File: config.mk
export PLATFORM = asap7
export DESIGN_NAME = cdb_arbiter
export DESIGN_NICKNAME = d
export VERILOG_FILES = /design/src/rtl/cdb_arbiter.sv
export SDC_FILE = /design/constraint.sdc
export NUM_CORES = 1
export LEC_CHECK = 0
export BUFFER_PORTS_ARGS = -buffer_cell BUFx2_ASAP7_75t_R
export CAP_MARGIN = 10
export CORE_AREA = 1 1 22.6 22.8
export CORNER = BC
export CTS_CLUSTER_DIAMETER = 50
export DETAILED_ROUTE_END_ITERATION = 10
export DIE_AREA = 0 0 23.6 23.8
export GPL_TIMING_DRIVEN = 1
export PLACE_DENSITY = 0.6
export SLEW_MARGIN = 20
export SYNTH_ARGS = -nofsm -noshare
export SYNTH_HDL_FRONTEND = slang
export SYNTH_SLANG_ARGS = --single-unit
File: constraint.sdc
# times in ps, capacitances in fF
create_clock -name clock -period 380 [get_ports clock]
set_clock_uncertainty 5 [all_clocks]
set_input_delay 76 -clock clock [delete_from_list [all_inputs] [get_ports clock]]
set_output_delay 76 -clock clock [all_outputs]
set_load 3 [all_outputs]
File: src/rtl/cdb_arbiter.sv
// Round-robin arbiter for the single complete-stage PR write port and CDB broadcast.
// One winner per cycle is registered into a one-entry output stage.
module cdb_arbiter #(
   parameter int NUM_REQ  = 5,
   parameter int PR_IDX_W = 6,
   parameter int ZERO_PR  = 31
) (
   input  logic                               clock,
   input  logic                               reset,
   input  logic                               en,
   input  logic                               rollback,
   input  logic [NUM_REQ-1:0]                 req_valid,
   input  logic [NUM_REQ-1:0][PR_IDX_W-1:0]   req_T_idx,
   input  logic [NUM_REQ-1:0][63:0]           req_T_value,
   output logic [NUM_REQ-1:0]                 req_ready,
   output logic                               write_en,
   output logic [PR_IDX_W-1:0]                T_idx,
   output logic [63:0]                        T_value
);
   localparam int RR_W = (NUM_REQ > 1) ? $clog2(NUM_REQ) : 1;
   localparam logic [PR_IDX_W-1:0] ZERO_IDX = PR_IDX_W'(ZERO_PR);
   localparam logic [RR_W-1:0]     LAST_FU  = RR_W'(NUM_REQ - 1);

   logic [RR_W-1:0]    rr;
   logic [RR_W-1:0]    rr_next;
   logic [RR_W-1:0]    winner;
   logic [NUM_REQ-1:0] eligible;
   logic [NUM_REQ-1:0] drain;
   logic               found;
   logic               open;
   logic               accept;

   // Any cycle that can accept anything: reset and rollback both block all handshakes.
   assign open = en && !rollback && !reset;

   always_comb begin
      eligible = '0;
      drain    = '0;
      for (int i = 0; i < NUM_REQ; i++) begin
         eligible[i] = req_valid[i] && (req_T_idx[i] != ZERO_IDX);
         drain[i]    = req_valid[i] && (req_T_idx[i] == ZERO_IDX);
      end
   end

   always_comb begin : rr_scan
      int              j;
      logic [RR_W-1:0] pos;
      found  = 1'b0;
      winner = '0;
      j      = 0;
      pos    = '0;
      for (int i = 0; i < NUM_REQ; i++) begin
         j = int'(rr) + i;
         if (j >= NUM_REQ) j = j - NUM_REQ;
         pos = RR_W'(j);
         if (!found && eligible[pos]) begin
            found  = 1'b1;
            winner = pos;
         end
      end
   end

   assign accept  = found && open;
   assign rr_next = (winner == LAST_FU) ? '0 : winner + 1'b1;

   // Zero-PR results are dropped on the floor without touching the pointer.
   always_comb begin
      req_ready = '0;
      if (open) req_ready = drain;
      if (accept) req_ready[winner] = 1'b1;
   end

   always_ff @(posedge clock) begin
      if (reset) begin
         rr       <= '0;
         write_en <= 1'b0;
         T_idx    <= '0;
         T_value  <= '0;
      end else if (rollback) begin
         rr       <= '0;
         write_en <= 1'b0;
      end else if (en) begin
         write_en <= accept;
         if (accept) begin
            rr      <= rr_next;
            T_idx   <= req_T_idx[winner];
            T_value <= req_T_value[winner];
         end
      end
   end

endmodule

==> flow_metrics.py, run 1 <==
metrics = {
    "route": {
        "m4_length_um": 534,
        "wirelength_um": 4460,
        "vias_per_cell": 7.31,
        "route.m3.wl_um": 1890,
        "ant_nets": 0,
        "drc": 0,
        "firstDrtPassIters": 4,
        "drt_iter0_markers": 219,
        "highest_layer": "M5",
        "avgRoutedWirePerCell_um": 2.71,
        "vias": 12000,
        "m2Wirelength_um": 1640,
    },
    "worst_setup_path": {
        "crit_path_end_kind": "output port",
        "cp-start-kind": "flip-flop",
        "path_cells": "BUFx4f > OA21x2 > OR4x1 > BUFx3 > AOI21x1 > OA21x2 > AOI221x1 > AND2x2 > AND2x4 > AND2x4 > AO32x1 > BUFx3",
        "r2r_slack_ps": 12,
        "cp.arrival_ps": 332,
        "path_class": "reg2out",
        "cpPeakStageDelay_ps": 59,
        "required_ps": 299,
        "cp_max_fo": 8,
        "critPathSlowestCell": "DFFHQNx2",
    },
    "pwr": {
        "p_leak_nw": 112,
        "powerDensity_nw_per_um2": 6930,
        "vdd_ir_drop_max_v": 0.00263,
        "power.total_mw": 1.13,
    },
    "place": {
        "numPortBuffers": 434,
        "gp_congestion": 0.574,
        "dp_hpwl_um": 3560,
        "placed_cell_area_um2": 160,
    },
    "cells_and_area": {
        "nNetsFinal": 1841,
        "finalCoreUtilization_pct": 35.0,
        "drive_above_1_share_pct": 67.7,
        "multi_input_area_um2": 82.6,
        "seq_area_um2": 21.6,
        "diodes": 0,
        "area_growth_syn_to_layout_pct": 41.3,
        "fillers": 2298,
        "fin_area_um2": 163,
    },
    "synth": {
        "synth_ff_type": "DFFHQNx1",
        "netlist_instances": 967,
        "synth_top_area_cell": "OA21x2",
        "synth.area.top_cells": "OA21x2 24%, DFFHQNx1 19%, OA31x2 12%, AO221x1 8.5%, NOR2x1 5.9%",
        "synthTopCellsByCount": "267 x OA21x2, 99 x INVx1, 83 x BUFx2, 78 x NOR2x1, 74 x DFFHQNx1",
        "synth_top_area_share_pct": 23.6,
        "ys_types": 38,
        "syn-mean-instance-area_um2": 0.119,
        "yosys_warnings": 1,
        "synth_area_um2": 115,
        "synth_seq_cells": 74,
        "yosysSeqAreaShare_pct": 18.7,
        "synth_most_common_cell": "OA21x2",
        "synthArstFlopShare_pct": 0,
        "syn-num-nets": 1326,
    },
    "min_path": {
        "min_path_type": "reg2reg",
    },
    "grt": {
        "gr-usage-all-layers_pct": 9.27,
        "grt_max_degree": 65,
        "grt_pass1_vias": 11500,
        "overflow": 0,
        "grt_pass1_wl_um": 6470,
    },
    "clock_network": {
        "cts_root_buffer": "BUFx8",
        "clk_latency_ps": 44,
        "cts-buffers-inserted": 9,
        "htree_levels": 3,
        "clockBufferDepth": 2,
        "clk_pin_slew_ps": 13,
        "tritoncts": "done",
        "clkSinkCount": 74,
    },
    "floorplanning": {
        "io_pins": 435,
        "die_w_um": 23.6,
        "die_h_um": 23.8,
        "die_area_um2": 562,
        "rows": 80,
        "coreArea_um2": 465,
        "start_util_pct": 24.8,
    },
    "flow_run": {
        "maxCapViolations": 0,
    },
    "timing": {
        "fmax_ghz": 2.42,
        "setup_viol": 5,
        "final-hold-violation-count": 0,
        "drv_slew": 0,
        "maxSlewHeadroom_pct": 60.6,
        "rsz0062_at_grt": "yes",
        "period_share_pct": 109,
        "min_period_ps": 413,
        "final.setup.tns_ps": -132,
        "worst-slew-pin-transition_ps": 126,
        "setup_ws_ps": -33.5,
    },
    "run_status": {
        "status": "finished with violations",
        "violations": "negative setup slack",
    },
}
## sequential cells by signal, summed over array words and instances (netlist names)
| name | flops |
|---|---|
| write_en | 1 |
| T_idx | 6 |
| T_value | 64 |
| rr | 3 |
## per-layer routing
| layer | vias up | global-route usage, % |
|---|---|---|
| M1 | 4605 | - |
| M2 | 6286 | 20.1 |
| M3 | 872 | 17.0 |
| M4 | 278 | 3.72 |
| M5 | 0 | 4.93 |
| M6 | 0 | 0 |
| M7 | - | 0 |
## worst max-delay path, delay by kind of cell, from the launching register on
kind                   cells  cell delay, ps
DFF                        1              59
and+or+nand+nor            4              81
AOI/OAI and AO/OA          5              90
buffers and inverters      3              55
## cell usage in the layout, fill, tap and decap left out, types with 5 or more instances in the layout
cell type,Yosys,routed
AOI221x1,15,15
OA211x2,9,9
INVx1,99,97
AOI21x1,6,6
BUFx2,83,432
OA21x2,267,267
BUFx8,0,9
AND4x1,9,9
OAI21x1,7,7
BUFx3,10,144
NOR2x1,78,77
AND3x1,72,72
AND2x2,16,13
OR3x1,11,11
AO221x1,67,67
OR2x2,13,13
DFFHQNx1,74,72
NAND2x1,13,11
OA31x2,65,65
BUFx6f,1,23
AO21x1,14,14
OR5x1,6,6
AO31x2,5,5
## timing repair
action                                  CTS  global route
setup buffers                             6             0
cloned                                    1             0
hold buffers                              0             0
gates resized for setup                   9             5
hold endpoints to repair                  0             0
endpoints found under the setup margin    5             9
pin swaps                                12             3
## report_power, final
group          internal [mW]  total (mW)  switching (mW)
registers              0.313       0.322         0.00897
logic                  0.303       0.544           0.241
clock network          0.139       0.264           0.125
total                  0.756        1.13           0.375
## final cells by class
type                    instances  area share (%)
well taps                     160            2.86
inverters                     100            2.73
clock buffers                  12            1.22
clock inverters                 4           0.179
repair buffers                599            29.1
multi-input cells             698            50.6
flip-flops and latches         74            13.2
## final timing paths
path | start | to | depth (start not counted)
max | rr[0]$_SDFFE_PP0P_ | req_ready[2] | 12
min | write_en$_SDFFE_PP0P_ | write_en$_SDFFE_PP0P_ | 2
max reg2reg | rr[0]$_SDFFE_PP0P_ | T_value[0]$_SDFFE_PP0P_ | 13
min reg2reg | write_en$_SDFFE_PP0P_ | write_en$_SDFFE_PP0P_ | 2
## metrics by stage
| step | setup slack [ps] | hold WS, ps | std cells |
|---|---|---|---|
| 6_report | -33.5 | 42.4 | 1647 |
| 5_1_grt | -45.7 | 43.9 | 1647 |
| 4_1_cts | -35.9 | 43.0 | 1648 |
| 3_5_place_dp | -20.4 | 42.5 | 1625 |
| 3_3_place_gp | -17.2 | 42.6 | 1625 |
| 2_1_floorplan | -12.7 | 40.3 | 967 |
## cells by family after synthesis
kind of cell,Yosys count,synth area share [%]
AO/OA/AOI/OAI,471,53.4
AND/OR/NAND/NOR,224,17.4
buffers and inverters,195,10.0
flip-flops,74,18.7
XOR/XNOR,3,0.417
No activity file was read; power rests on OpenSTA's default activity.
==> run 2: changes to the inputs <==
--- a/config.mk
+++ b/config.mk
@@ -7,13 +7,13 @@
 export LEC_CHECK = 0
 export BUFFER_PORTS_ARGS = -buffer_cell BUFx2_ASAP7_75t_R
 export CAP_MARGIN = 10
-export CORE_AREA = 1 1 22.6 22.8
+export CORE_AREA = 1 1 17.2 17.4
 export CORNER = BC
 export CTS_CLUSTER_DIAMETER = 50
 export DETAILED_ROUTE_END_ITERATION = 10
-export DIE_AREA = 0 0 23.6 23.8
-export GPL_TIMING_DRIVEN = 1
-export PLACE_DENSITY = 0.6
+export DIE_AREA = 0 0 18.2 18.4
+export GPL_TIMING_DRIVEN = 0
+export PLACE_DENSITY = 0.88
 export SLEW_MARGIN = 20
 export SYNTH_ARGS = -nofsm -noshare
 export SYNTH_HDL_FRONTEND = slang
==> run 2 against run 1 <==
The run still ends with negative setup slack unresolved. Design area is 2.2% lower. First-iteration DRC count grew 63%. Flip-flop and latch count unchanged. Non-clock buffer count decreased by 20. Hold slack worse by 2.6 ps. Sequential share of layout area rose by 0.29 points. Maximum frequency decreased by 2.9%. Sequential power is essentially flat. Clock power rose by 13%. Cell count fell by 3.6%. Global-route usage is 5.4 points higher. Highest routed layer is now M6.
==> flow_metrics.py, run 2 (synthesized netlist as in run 1, its figures left out) <==
metrics = {
    "run_status": {
        "status": "finished with violations",
        "violations": "negative setup slack",
    },
    "worst_setup_path": {
        "required_ps": 299,
        "cp-start-kind": "flip-flop",
        "path_class": "reg2out",
        "r2r_slack_ps": 9,
        "cp.arrival_ps": 345,
        "cp_max_fo": 8,
        "crit_path_end_kind": "output port",
        "timing.rr.start": "rr[0]$_SDFFE_PP0P_",
        "cp-startpoint": "rr[0]$_SDFFE_PP0P_",
    },
    "clock_network": {
        "clk_latency_ps": 50,
        "cts-hold-fix-buffers": 0,
        "clkSinkCount": 74,
        "cts_root_buffer": "BUFx4",
        "clk_pin_slew_ps": 22,
        "tritoncts": "done",
        "htree_levels": 3,
        "clockBufferDepth": 2,
        "cts-buffers-inserted": 9,
    },
    "route": {
        "avgRoutedWirePerCell_um": 2.74,
        "vias": 12400,
        "drt_iter0_markers": 356,
        "wirelength_um": 4350,
        "vias_per_cell": 7.81,
        "ant_nets": 0,
        "drc": 0,
        "firstDrtPassIters": 4,
    },
    "pwr": {
        "p_leak_nw": 110,
        "vdd_ir_drop_max_v": 0.00335,
        "powerDensity_nw_per_um2": 7250,
    },
    "cells_and_area": {
        "diodes": 0,
        "nNetsFinal": 1821,
        "largest_reg_flops": 64,
        "layout.cells.non_filler": 1587,
        "finalCoreUtilization_pct": 61.0,
        "layout_commonest_cell": "BUFx2",
        "largest_registers": "T_value (64), T_idx (6), rr (3)",
        "largest_register": "T_value",
        "fin_area_um2": 160,
        "area_growth_syn_to_layout_pct": 38.3,
        "drive_above_1_share_pct": 67.6,
        "final_cell_mix": "500 x BUFx2, 267 x OA21x2, 97 x INVx1",
    },
    "floorplanning": {
        "rows": 60,
        "start_util_pct": 44.1,
        "die_w_um": 18.2,
        "coreArea_um2": 262,
        "die_area_um2": 335,
        "die_h_um": 18.4,
        "io_pins": 435,
    },
    "place": {
        "place_inst": 1520,
        "place_ws_ps": -72.3,
        "placed_cell_area_um2": 151,
        "gp_congestion": 0.648,
        "dp_hpwl_um": 3400,
        "numPortBuffers": 433,
    },
    "flow_run": {
        "maxCapViolations": 0,
    },
    "timing": {
        "rsz0062_at_grt": "yes",
        "worst-slew-pin-transition_ps": 73.8,
        "fmax_ghz": 2.35,
        "drv_slew": 0,
        "final-hold-violation-count": 0,
        "min_period_ps": 426,
        "period_share_pct": 112,
        "maxSlewHeadroom_pct": 76.9,
        "setup_ws_ps": -46.0,
        "setup_viol": 5,
    },
    "min_path": {
        "min_path_type": "in2reg",
        "hold_path.startpoint": "reset",
    },
    "grt": {
        "grt_pass1_vias": 11500,
        "grt_max_degree": 19,
        "gr-usage-all-layers_pct": 14.7,
        "grt_pass1_wl_um": 6140,
        "overflow": 0,
    },
}
-- run 2: what timing repair did --
item	in CTS	in global routing
setup buffers	41	16
resized for setup	49	3
endpoints found under the setup margin	5	5
pin swaps	34	28
cloned	0	0
-- run 2: final cells by class --
type / count / area [um^2]
Sequential cell: 74 / 21.6
Clock buffer: 14 / 2.42
Clock inverter: 2 / 0.394
Multi-Input combinational cell: 698 / 82.9
Buffer: 89 / 7.45
Inverter: 100 / 4.51
Fill cell: 1327 / 102
Timing Repair Buffer: 490 / 36.7
Tap cell: 120 / 3.50
-- run 2: per-stage QoR --
step                      TNS (ps)  hold WS [ps]  power, mW
after floorplan              -35.5          40.3      0.697
after global placement       -1717          42.5      0.836
after detailed placement     -1790          42.3      0.841
after CTS                     -171          37.8       1.15
after global routing          -221          37.5       1.18
final                         -187          39.8       1.16
-- run 2: worst paths after layout --
check | end | cells after the start
max reg2reg | T_value[2]$_SDFFE_PP0P_ | 13
max | req_ready[3] | 12
min reg2reg | write_en$_SDFFE_PP0P_ | 2
min | T_idx[5]$_SDFFE_PP0P_ | 2
-- run 2: worst max-delay path, stage by stage, from the launching register on --
cell and delay (ps):
DFFHQNx1 42, BUFx6f 19, INVx6 8, OR3x1 24, OA211x2 28, AO222x2 37
NAND2x1 15, AND4x1 27, OA21x2 20, OA21x2 20, BUFx6f 16, AO32x1 18
BUFx3 15
-- run 2: layer usage --
layer / wire, um / global-route usage (%) / vias to the layer above
M1: - / - / 4565
M6: 2 / 0 / 0
M4: 734 / 5.92 / 357
M2: 1240 / 29.8 / 6258
M3: 1940 / 28.4 / 1199
M7: 0 / 0 / -
M5: 428 / 8.34 / 8
-- run 2: report_power, final --
group | switching, mW | internal, mW | leakage [nW]
Sequential | 0.00894 | 0.311 | 12.2
Combinational | 0.244 | 0.294 | 95.2
Clock | 0.124 | 0.175 | 2.33
Total | 0.377 | 0.779 | 110
